File: src/rtl/mips32_pkg.sv
// Shared MIPS32 fetch-side constants, FSM state type and small helpers
// used by the program-counter sequencer.
package mips32_pkg;

  localparam logic [31:0] RESET_VECTOR_DEF = 32'hBFC0_0000;
  localparam logic [31:0] EXC_VECTOR_DEF   = 32'hBFC0_0380;
  localparam logic [31:0] INST_NOP         = 32'h0000_0000;

  typedef enum logic [1:0] {
    BOOT = 2'd0,
    REQ  = 2'd1,
    HOLD = 2'd2
  } state_e;

  // A jump target must be word aligned; any set low bit traps.
  function automatic logic word_misaligned(input logic [1:0] low_bits);
    return (low_bits != 2'b00);
  endfunction

endpackage

File: src/rtl/pc_reg.sv
// Program-counter register: async reset to the boot vector, loads when enabled.
module pc_reg
  import mips32_pkg::*;
#(
  parameter int                ADDR_W       = 32,
  parameter logic [ADDR_W-1:0] RESET_VECTOR = RESET_VECTOR_DEF
) (
  input  logic              clk,
  input  logic              rst_n,
  input  logic              load,
  input  logic [ADDR_W-1:0] next,
  output logic [ADDR_W-1:0] pc
);

  // PC storage
  always_ff @(posedge clk or negedge rst_n) begin
    if (!rst_n) begin
      pc <= RESET_VECTOR;
    end else if (load) begin
      pc <= next;
    end else begin
      pc <= pc;
    end
  end

endmodule

File: src/rtl/pc_sequencer.sv
// MIPS32 PC sequencer: exception > redirect > PC+4 selection plus a
// single-outstanding instruction-fetch handshake toward decode.
module pc_sequencer
  import mips32_pkg::*;
#(
  parameter int                ADDR_W       = 32,
  parameter logic [ADDR_W-1:0] RESET_VECTOR = RESET_VECTOR_DEF,
  parameter logic [ADDR_W-1:0] EXC_VECTOR   = EXC_VECTOR_DEF
) (
  input  logic              clk,
  input  logic              rst_n,
  input  logic              stall,
  input  logic              redirect_valid,
  input  logic [ADDR_W-1:0] redirect_target,
  input  logic              exc_valid,
  output logic              imem_req,
  output logic [ADDR_W-1:0] imem_addr,
  input  logic              imem_ack,
  input  logic [31:0]       imem_rdata,
  output logic              inst_valid,
  output logic [31:0]       inst,
  output logic [ADDR_W-1:0] inst_pc,
  output logic [ADDR_W-1:0] pc_out,
  output logic              addr_err
);

  localparam logic [ADDR_W-1:0] PC_STEP = ADDR_W'(3'd4);

  state_e            state_r;
  logic              squash_r;
  logic              imem_req_r;
  logic [ADDR_W-1:0] imem_addr_r;
  logic              inst_valid_r;
  logic [31:0]       inst_r;
  logic [ADDR_W-1:0] inst_pc_r;
  logic              addr_err_r;

  logic [ADDR_W-1:0] pc_s;
  logic [ADDR_W-1:0] pc_next_s;
  logic              pc_load_s;
  logic              flush_s;
  logic              misalign_s;

  pc_reg #(
    .ADDR_W       (ADDR_W),
    .RESET_VECTOR (RESET_VECTOR)
  ) u_pc_reg (
    .clk   (clk),
    .rst_n (rst_n),
    .load  (pc_load_s),
    .next  (pc_next_s),
    .pc    (pc_s)
  );

  // Next-PC priority mux; flush_s marks a control-flow change this cycle
  always_comb begin
    pc_load_s  = 1'b0;
    pc_next_s  = pc_s;
    flush_s    = 1'b0;
    misalign_s = 1'b0;
    if (state_r == BOOT) begin
      pc_load_s = 1'b0;
    end else if (exc_valid) begin
      flush_s   = 1'b1;
      pc_load_s = 1'b1;
      pc_next_s = EXC_VECTOR;
    end else if (redirect_valid) begin
      flush_s   = 1'b1;
      pc_load_s = 1'b1;
      if (word_misaligned(redirect_target[1:0])) begin
        misalign_s = 1'b1;
        pc_next_s  = EXC_VECTOR;
      end else begin
        pc_next_s  = redirect_target;
      end
    end else if ((state_r == REQ) && imem_ack && !squash_r) begin
      pc_load_s = 1'b1;
      pc_next_s = pc_s + PC_STEP;
    end else begin
      pc_load_s = 1'b0;
    end
  end

  // Fetch FSM; a fresh request always targets the PC being loaded this edge
  always_ff @(posedge clk or negedge rst_n) begin
    if (!rst_n) begin
      state_r      <= BOOT;
      squash_r     <= 1'b0;
      imem_req_r   <= 1'b0;
      imem_addr_r  <= RESET_VECTOR;
      inst_valid_r <= 1'b0;
      inst_r       <= INST_NOP;
      inst_pc_r    <= '0;
      addr_err_r   <= 1'b0;
    end else begin
      addr_err_r <= misalign_s;
      case (state_r)
        BOOT: begin
          state_r     <= REQ;
          imem_req_r  <= 1'b1;
          imem_addr_r <= pc_s;
        end
        REQ: begin
          if (flush_s) begin
            inst_valid_r <= 1'b0;
            // Without an ack the old address must stay on the bus until it returns
            if (imem_ack) begin
              squash_r    <= 1'b0;
              imem_addr_r <= pc_next_s;
            end else begin
              squash_r    <= 1'b1;
            end
          end else if (imem_ack) begin
            if (squash_r) begin
              squash_r    <= 1'b0;
              imem_addr_r <= pc_next_s;
            end else begin
              inst_r       <= imem_rdata;
              inst_pc_r    <= pc_s;
              inst_valid_r <= 1'b1;
              imem_req_r   <= 1'b0;
              state_r      <= HOLD;
            end
          end else begin
            state_r <= REQ;
          end
        end
        HOLD: begin
          if (flush_s || !stall) begin
            inst_valid_r <= 1'b0;
            state_r      <= REQ;
            imem_req_r   <= 1'b1;
            imem_addr_r  <= pc_next_s;
          end else begin
            state_r <= HOLD;
          end
        end
        default: begin
          state_r      <= BOOT;
          squash_r     <= 1'b0;
          imem_req_r   <= 1'b0;
          inst_valid_r <= 1'b0;
        end
      endcase
    end
  end

  assign imem_req   = imem_req_r;
  assign imem_addr  = imem_addr_r;
  assign inst_valid = inst_valid_r;
  assign inst       = inst_r;
  assign inst_pc    = inst_pc_r;
  assign pc_out     = pc_s;
  assign addr_err   = addr_err_r;

endmodule

File: config.mk
export PLATFORM = ihp-sg13g2
export DESIGN_NAME = pc_sequencer
export DESIGN_NICKNAME = d
export VERILOG_FILES = /design/src/rtl/mips32_pkg.sv /design/src/rtl/pc_reg.sv /design/src/rtl/pc_sequencer.sv
export SDC_FILE = /design/constraint.sdc
export NUM_CORES = 1
export LEC_CHECK = 0
export BUFFER_PORTS_ARGS = -buffer_cell sg13g2_buf_2
export CORE_MARGIN = 20
export CORE_UTILIZATION = 45
export CTS_CLUSTER_DIAMETER = 50
export CTS_CLUSTER_SIZE = 7
export DETAILED_ROUTE_END_ITERATION = 8
export MAX_ROUTING_LAYER = Metal4
export PLACE_DENSITY_LB_ADDON = 0.15
export SLEW_MARGIN = 40
export SYNTH_ARGS = -nofsm -noshare
export SYNTH_HDL_FRONTEND = slang
export SYNTH_SLANG_ARGS = --single-unit
File: constraint.sdc
create_clock -name clk -period 4.59 [get_ports clk]
set_clock_uncertainty 0.2 [all_clocks]
set_input_delay 0.918 -clock clk [delete_from_list [all_inputs] [get_ports clk]]
set_output_delay 0.918 -clock clk [all_outputs]
set_load 0.01 [all_outputs]
==> impl_metrics.ini, run 1 <==
[sta]
final_hold_viol_count = 0
setup-violations-final = 0
postLayoutSetupSlackWorst_ns = 2.14
layout_worst_path_cycle_share_pct = 53.3
setup_repair_after_global_routing_missed_its_margin = false
worstMarginPinSlew_ns = 0.476
fin_crit_ns = 2.45
max_clk_rate_mhz = 409
report.final.slew_viol_count = 0
totalNegativeSetupSlack_ns = 0
max_fanout_violation_count = 1
slew-limit-headroom_pct = 81.0

[die]
effective_utilization_at_floorplan_pct = 45.9
fp.coreArea_mm2 = 0.0268
core.rowCount = 43
ios = 201
fp.dieW_um = 205
die_y_um = 205
die-area_mm2 = 0.0422
tapcell.inserted = 0

[clock_network]
numCtsBuffers = 49
worst_skew_pair_later_pin_latency_ns = 0.37
post-cts-setup-buffer-count = 0
sink_count_of_the_clock_tree = 134
max-clock-path-buffers = 3
cts_htree_levels = 5
cts_hold_repair.buffers = 0
cts.clk_slew.worst_paths_ns = 0.02
cts_tree = done
clock_tree.root_cell = buf_8
post_cts.resized_instances = 0

[yosys]
mappedNetlistNets = 779
synth.avg_cell_area_um2 = 17.4
yosysTopAreaCellShare_pct = 53.3
syn_inst = 709
synth-warning-count = 1
dominantRegCellSynth = dfrbpq_1
seq_area_frac_synth_pct = 53.3
netlist_area_mm2 = 0.0123
synthDominantAreaCellType = dfrbpq_1
synth-seq-cells = 134
synth_area_leaders = dfrbpq_1, mux2_1, o21ai_1
netlist-cell-type-count = 33

[critical_path]
critPathCapture = inst[27]
cpMaxStageDelayCell = nand3_1
worstPathRequired_ns = 4.64
crit_path_max_incr_delay_ns = 0.25
type_of_element_capturing_the_critical_path = flip-flop
cell_chain_of_the_critical_path = buf_2 > nor2_1 > nand3_1 > buf_1 > buf_1 > buf_1 > buf_1 > buf_1 > mux2_1
r2r.worst_path.cells = 8
criticalPathCategory = primary input to flip-flop
setup.worst_path.start = exc_valid
r2r_slack_ns = 2.31
worstPathArrival_ns = 2.49
critical_path.reg2reg.endpoint = imem_addr[23]
rr_startpoint = state_r[0]
crit_top_cell = buf_1
highest_net_fanout_along_the_worst_path = 7
start_kind = primary input

[pwr]
max-vdd-ir-drop_mv = 3.52
p_total_mw = 3.96
static-leakage-power_nw = 810
cellPowerDensity_mw_per_mm2 = 253

[global_route]
grt-ovfl-total = 0
antenna_found_initial = 0
grt_max_degree = 17
grt_first_pass_wirelength_um = 48500
grt_usage_pct = 14.2
grt_pass1_vias = 6621

[layout]
design_area_mm2 = 0.0157
design.final.nets = 1044
post_route_cells_drive_above_1_share_pct = 26.3
mostFrequentLayoutCells = buf_2, dfrbpq_1, o21ai_1
area_of_combinational_cells_with_multiple_inputs_mm2 = 0.00496
post_layout_nonfiller_instances = 978
insertedDiodeCount = 0
area.growth.synth_to_final_pct = 27.2
reg_area_mm2 = 0.00656
num-fill-cells = 1430
most_common_cell_after_layout_fill_and_taps_aside = buf_2

[routing]
vias_per_cell = 6.52
post-route-drc-count = 0
routed_wire_length_per_instance_um = 33.1
postRouteWirelength_um = 32300
initial_drc_count = 419
route.antenna.remaining_nets = 0
detailedRoute.firstPassIterationCount = 5
routed-via-count = 6381

[placement]
place_ws_ns = 1.79
dp_hpwl_um = 25700
dpl.cell_count = 923
place_congestion = 0.725
place_area_mm2 = 0.0141
placement.io_buffers = 200

[min_path]
worstHoldPathType = flip-flop to flip-flop

[status]
failed_checks = max-fanout violations
outcome = finished with violations

[run]
timing.max_cap.violations = 0
-- worst min-delay path by stage --
| stage | from | to | depth (start not counted) |
|---|---|---|---|
| 2_1_floorplan | imem_addr[23] | imem_addr[23] | 2 |
| 3_5_place_dp | inst_pc[29] | inst_pc[29] | 2 |
| 6_report | inst_pc[17] | inst_pc[17] | 2 |
| 3_3_place_gp | inst_pc[27] | inst_pc[27] | 2 |
| 5_1_grt | inst_pc[28] | inst_pc[28] | 2 |
| 4_1_cts | inst_pc[18] | inst_pc[18] | 2 |
-- cells in the mapped netlist (6+ instances only) --
cell type / count
dfrbpq_1: 134
o21ai_1: 93
nand2_1: 69
mux2_1: 52
buf_1: 43
inv_1: 42
nor2_1: 38
a21oi_1: 35
a22oi_1: 28
nand3_1: 28
nor3_1: 18
a21o_1: 16
buf_2: 14
nor4_1: 13
a221oi_1: 9
xnor2_1: 9
and2_1: 7
nor2b_1: 7
or2_1: 7
and3_1: 6
-- power breakdown --
group,internal (mW),switching [mW]
logic,0.246,0.296
clock network,1.04,0.431
registers,1.86,0.0880
total,3.15,0.816
-- layer usage --
metal,global-route usage (%),wire length (µm),vias to the layer above
Metal3,17.4,16000,216
Metal4,0.224,1250,0
Metal5,-,0,-
Metal2,23.9,15100,3043
Metal1,-,-,3122
-- through the flow --
stage	util [%]	hold slack [ns]
6_report	58.4	0.0795
5_1_grt	58.4	0.100
4_1_cts	58.4	0.0837
3_5_place_dp	52.6	0.0759
3_3_place_gp	52.6	0.0712
2_1_floorplan	-	0.0625
-- cell families after synthesis --
family                    Yosys count  synth area share, %
AOI/OAI and AO/OA                 181                 14.6
xor gates and xnor gates           11                 1.30
buffers and inverters             105                 6.42
DFF                               134                 53.3
muxes                              52                 7.66
and+or+nand+nor                   226                 16.7
-- cell type report --
class,instances,area share [%]
clock buffers,49,9.60
clock inverters,6,0.209
inverters,42,1.46
multi-input cells,470,31.7
flip-flops and latches,134,41.9
repair buffers,277,15.2
-- critical path, delay by kind of cell --
| kind | cells | cell delay (ns) |
|---|---|---|
| buffers and inverters | 6 | 0.97 |
| and+or+nand+nor | 2 | 0.42 |
| muxes | 1 | 0.17 |
Power figures use the tool's default switching activity.
==> run 2, diff against run 1 <==
- clock period: 4.59 -> 2 ns (I/O delays scaled with it)
==> impl_metrics.ini, run 2 (synthesis results as in run 1) <==
[sta]
report.final.slew_viol_count = 0
layout_worst_path_cycle_share_pct = 90.9
setup_repair_after_global_routing_missed_its_margin = false
worstMarginPinSlew_ns = 0.464
fin_crit_ns = 1.82
max_clk_rate_mhz = 550
totalNegativeSetupSlack_ns = 0
setup-violations-final = 0
max_fanout_violation_count = 1
slew-limit-headroom_pct = 81.5
final_hold_viol_count = 0
postLayoutSetupSlackWorst_ns = 0.182

[critical_path]
type_of_element_capturing_the_critical_path = flip-flop
criticalPathCategory = flip-flop to flip-flop
worstPathRequired_ns = 2.03
worstPathArrival_ns = 1.85
start_kind = flip-flop
highest_net_fanout_along_the_worst_path = 8

[routing]
routed_wire_length_per_instance_um = 32.1
initial_drc_count = 294
wl_metal4_um = 1470
metal2Wirelength_um = 15200
detailedRoute.firstPassIterationCount = 4
route.antenna.remaining_nets = 0
postRouteWirelength_um = 32700
vias_per_cell = 6.33
post-route-drc-count = 0
routed-via-count = 6446
metal3_length_um = 16000
routed.top_layer = Metal4

[global_route]
grt-ovfl-total = 0
grt_first_pass_wirelength_um = 48400
antenna_found_initial = 0
grt_max_degree = 17
grt_pass1_vias = 6653
grt_usage_pct = 14.2

[layout]
mostFrequentLayoutCells = buf_2, dfrbpq_1, buf_1
design.final.nets = 1084
design_area_mm2 = 0.0160
most_common_cell_after_layout_fill_and_taps_aside = buf_2
post_route_cells_drive_above_1_share_pct = 27.0
area.growth.synth_to_final_pct = 30.1
insertedDiodeCount = 0

[die]
tapcell.inserted = 0
ios = 201
fp.coreArea_mm2 = 0.0268
die_y_um = 205
fp.dieW_um = 205
core.rowCount = 43
effective_utilization_at_floorplan_pct = 45.9
die-area_mm2 = 0.0422

[clock_network]
cts_hold_repair.buffers = 0
worst_skew_pair_later_pin_latency_ns = 0.37
cts.clk_slew.worst_paths_ns = 0.03
cts_htree_levels = 5
max-clock-path-buffers = 3
clock_tree.root_cell = buf_8
post_cts.resized_instances = 0
post-cts-setup-buffer-count = 0
cts_tree = done
sink_count_of_the_clock_tree = 134
numCtsBuffers = 49

[placement]
place_ws_ns = 0.111
placement.io_buffers = 200
place_congestion = 0.730
place_area_mm2 = 0.0145
dp_hpwl_um = 26200

[pwr]
cellPowerDensity_mw_per_mm2 = 568
static-leakage-power_nw = 786
max-vdd-ir-drop_mv = 9.23

[status]
failed_checks = max-fanout violations
outcome = finished with violations

[min_path]
worstHoldPathType = primary input to flip-flop

[run]
timing.max_cap.violations = 0
-- run 2: path summary, 6_finish.rpt --
kind	slack (ns)	from	endpoint	depth (start not counted)
setup / recovery	0.18	u_pc_reg.pc[12]	imem_addr[19]	6
hold / removal	0.03	imem_rdata[19]	inst[19]	2
setup reg to reg	0.18	u_pc_reg.pc[12]	imem_addr[19]	6
hold reg to reg	0.08	inst_pc[17]	inst_pc[17]	2
max in group asynchronous	0.93	rst_n	u_pc_reg.pc[2]	3
min in group asynchronous	0.10	rst_n	inst_pc[6]	1
-- run 2: metrics by stage --
stage / hold WS [ns] / utilization, % / instances / total power [mW]
4_1_cts: 0.00751 / 59.7 / 1018 / 9.14
5_1_grt: 0.00515 / 59.7 / 1018 / 9.42
6_report: 0.0282 / 59.7 / 1018 / 9.11
3_3_place_gp: 0.0729 / 54.0 / 963 / 5.75
3_5_place_dp: 0.0768 / 54.0 / 963 / 5.78
2_1_floorplan: 0.0625 / - / 709 / 5.07
-- run 2: cell type report --
type,instances,area (µm²)
fill,1434,10800
clock buffer,49,1500
clock inverter,6,32.7
sequential,134,6560
inverter,42,229
multi-input combinational,470,4960
timing repair buffer,317,2730
-- run 2: power by group --
group	switching (mW)	internal, mW	total (mW)
combinational	0.691	0.586	1.28
clock	0.985	2.38	3.36
sequential	0.188	4.28	4.47
-- run 2: critical path: stages, from the launching register on --
cell and delay (ns):
dfrbpq_1 0.28, nand3_1 0.21, or2_1 0.25, nor4_1 0.25, mux2_1 0.23, or4_1 0.19
a22oi_1 0.09
-- run 2: per-layer routing --
metal   vias to the layer above  track usage, %
Metal1                     3212               -
Metal2                     3022            23.4
Metal3                      212            17.8
Metal4                        0           0.426
Metal5                        -               -
==> run 3, diff against run 2 <==
- CAP_MARGIN: unset -> 20
- PLACE_DENSITY: unset -> 0.73
- PLACE_DENSITY_LB_ADDON: 0.15 -> unset
==> impl_metrics.ini, run 3 (synthesis results as in run 1) <==
[sta]
fin_hold_ws_ns = 0.0290
setup_repair_after_global_routing_missed_its_margin = false
totalNegativeSetupSlack_ns = 0
layout_worst_path_cycle_share_pct = 92.7
fin_crit_ns = 1.85
max_fanout_violation_count = 1
slew-limit-headroom_pct = 81.8
final_hold_viol_count = 0
report.final.slew_viol_count = 0
setup-violations-final = 0
max_clk_rate_mhz = 540
worstMarginPinSlew_ns = 0.457

[clock_network]
sink_count_of_the_clock_tree = 134
post_cts.resized_instances = 0
max-clock-path-buffers = 3
cts.clk_slew.worst_paths_ns = 0.03
worst_skew_pair_later_pin_latency_ns = 0.38
numCtsBuffers = 49
clock_tree.root_cell = buf_8
cts_tree = done
cts_htree_levels = 5

[critical_path]
start_kind = flip-flop
r2r_slack_ns = 0.15
worstPathRequired_ns = 2.05
cell_chain_of_the_critical_path = and4_1 > nand4_1 > buf_2 > nor3_2 > xnor2_1 > a221oi_1 > o21ai_1
crit_path_max_incr_delay_ns = 0.32
timing.critical_path.buf_inv = 1
cp_top_family = simple AND/OR/NAND/NOR gates
cpMaxStageDelayCell = nand4_1
type_of_element_capturing_the_critical_path = flip-flop
highest_net_fanout_along_the_worst_path = 7
worstPathArrival_ns = 1.91
criticalPathCategory = flip-flop to flip-flop

[layout]
area.growth.synth_to_final_pct = 30.3
mostFrequentLayoutCells = buf_2, dfrbpq_1, buf_1
design.final.nets = 1086
area_of_combinational_cells_with_multiple_inputs_mm2 = 0.00496
most_common_cell_after_layout_fill_and_taps_aside = buf_2
reg_area_mm2 = 0.00656
post_route_cells_drive_above_1_share_pct = 27.3
design_area_mm2 = 0.0160
num-fill-cells = 1424
insertedDiodeCount = 0

[pwr]
power_report.internal_total_mw = 7.24
power.share.sequential_pct = 48.9
p_comb_share_pct = 14.2
netSwitchingFraction_pct = 20.7
pwr-share-clk_pct = 36.9
cellPowerDensity_mw_per_mm2 = 569
switching_power_mw = 1.89
max-vdd-ir-drop_mv = 5.83
static-leakage-power_nw = 787

[die]
die-area_mm2 = 0.0422
fp.dieW_um = 205
ios = 201
fp.coreArea_mm2 = 0.0268
effective_utilization_at_floorplan_pct = 45.9
die_y_um = 205
tapcell.inserted = 0
core.rowCount = 43

[routing]
routed-via-count = 6357
postRouteWirelength_um = 32700
initial_drc_count = 380
routed_wire_length_per_instance_um = 32.0
post-route-drc-count = 0
vias_per_cell = 6.23
detailedRoute.firstPassIterationCount = 5
route.antenna.remaining_nets = 0

[run]
timing.max_cap.violations = 0

[min_path]
worstHoldPathType = primary input to flip-flop

[status]
outcome = finished with violations
failed_checks = max-fanout violations

[placement]
placement.io_buffers = 200
place_area_mm2 = 0.0145
dp_hpwl_um = 25800
place_congestion = 0.721

[global_route]
grt_usage_pct = 14.1
grt_first_pass_wirelength_um = 48000
grt-ovfl-total = 0
grt_pass1_vias = 6576
grt_max_degree = 17
antenna_found_initial = 0
-- run 3: cell count changes in the layout (fill, tap and decap cells not counted), sizes merged --
cell / before / now
dlygate4sd3: 0 / 1
buf: 366 / 367
-- run 3: power groups by stage --
| stage | sequential (mW) | combinational (mW) | clock [mW] |
|---|---|---|---|
| 2_1_floorplan | 4.54 | 0.524 | 0 |
| 3_3_place_gp | 4.47 | 1.29 | 0 |
| 3_5_place_dp | 4.49 | 1.29 | 0 |
| 4_1_cts | 4.47 | 1.31 | 3.39 |
| 5_1_grt | 4.50 | 1.42 | 3.51 |
| 6_report | 4.46 | 1.30 | 3.37 |
-- run 3: per-stage QoR --
stage | setup WS (ns) | instances | util [%] | total power [mW]
after detailed placement | 0.0818 | 964 | 54.0 | 5.78
after global placement | 0.104 | 964 | 54.0 | 5.76
after CTS | 0.182 | 1019 | 59.7 | 9.17
final | 0.147 | 1020 | 59.8 | 9.13
after global routing | 0.0584 | 1020 | 59.8 | 9.43
after floorplan | 0.280 | 709 | - | 5.07
-- run 3: path summary, 6_finish.rpt --
check                      cells past startpoint             to             from
setup / recovery                               7  imem_addr[23]  u_pc_reg.pc[10]
max in group asynchronous                      3   imem_addr[3]            rst_n
hold / removal                                 2       inst[14]   imem_rdata[14]
hold reg to reg                                2    inst_pc[29]      inst_pc[29]
min in group asynchronous                      2  imem_addr[23]            rst_n
setup reg to reg                               7  imem_addr[23]  u_pc_reg.pc[10]
-- run 3: final cells by class --
type | instances | share of cell area (%)
clock buffers | 49 | 9.38
multi-input cells | 470 | 30.9
clock inverters | 6 | 0.204
flip-flops and latches | 134 | 40.9
repair buffers | 319 | 17.2
inverters | 42 | 1.43
-- run 3: worst register-to-register path, stage delays in order (launching register included) --
cell	delay [ns]
dfrbpq_1	0.18
and4_1	0.24
nand4_1	0.32
buf_2	0.18
nor3_2	0.25
xnor2_1	0.14
a221oi_1	0.15
o21ai_1	0.08
-- run 3: what timing repair did --
item,in CTS,in global routing
setup buffers,0,0
hold endpoints to repair,0,1
hold buffers,0,1
-- run 3: per-layer routing --
layer | up-vias | track usage, % | routed length, µm
Metal5 | - | - | 0
Metal4 | 0 | 0.181 | 1390
Metal3 | 221 | 17.4 | 16100
Metal2 | 2926 | 23.8 | 15200
Metal1 | 3210 | - | -
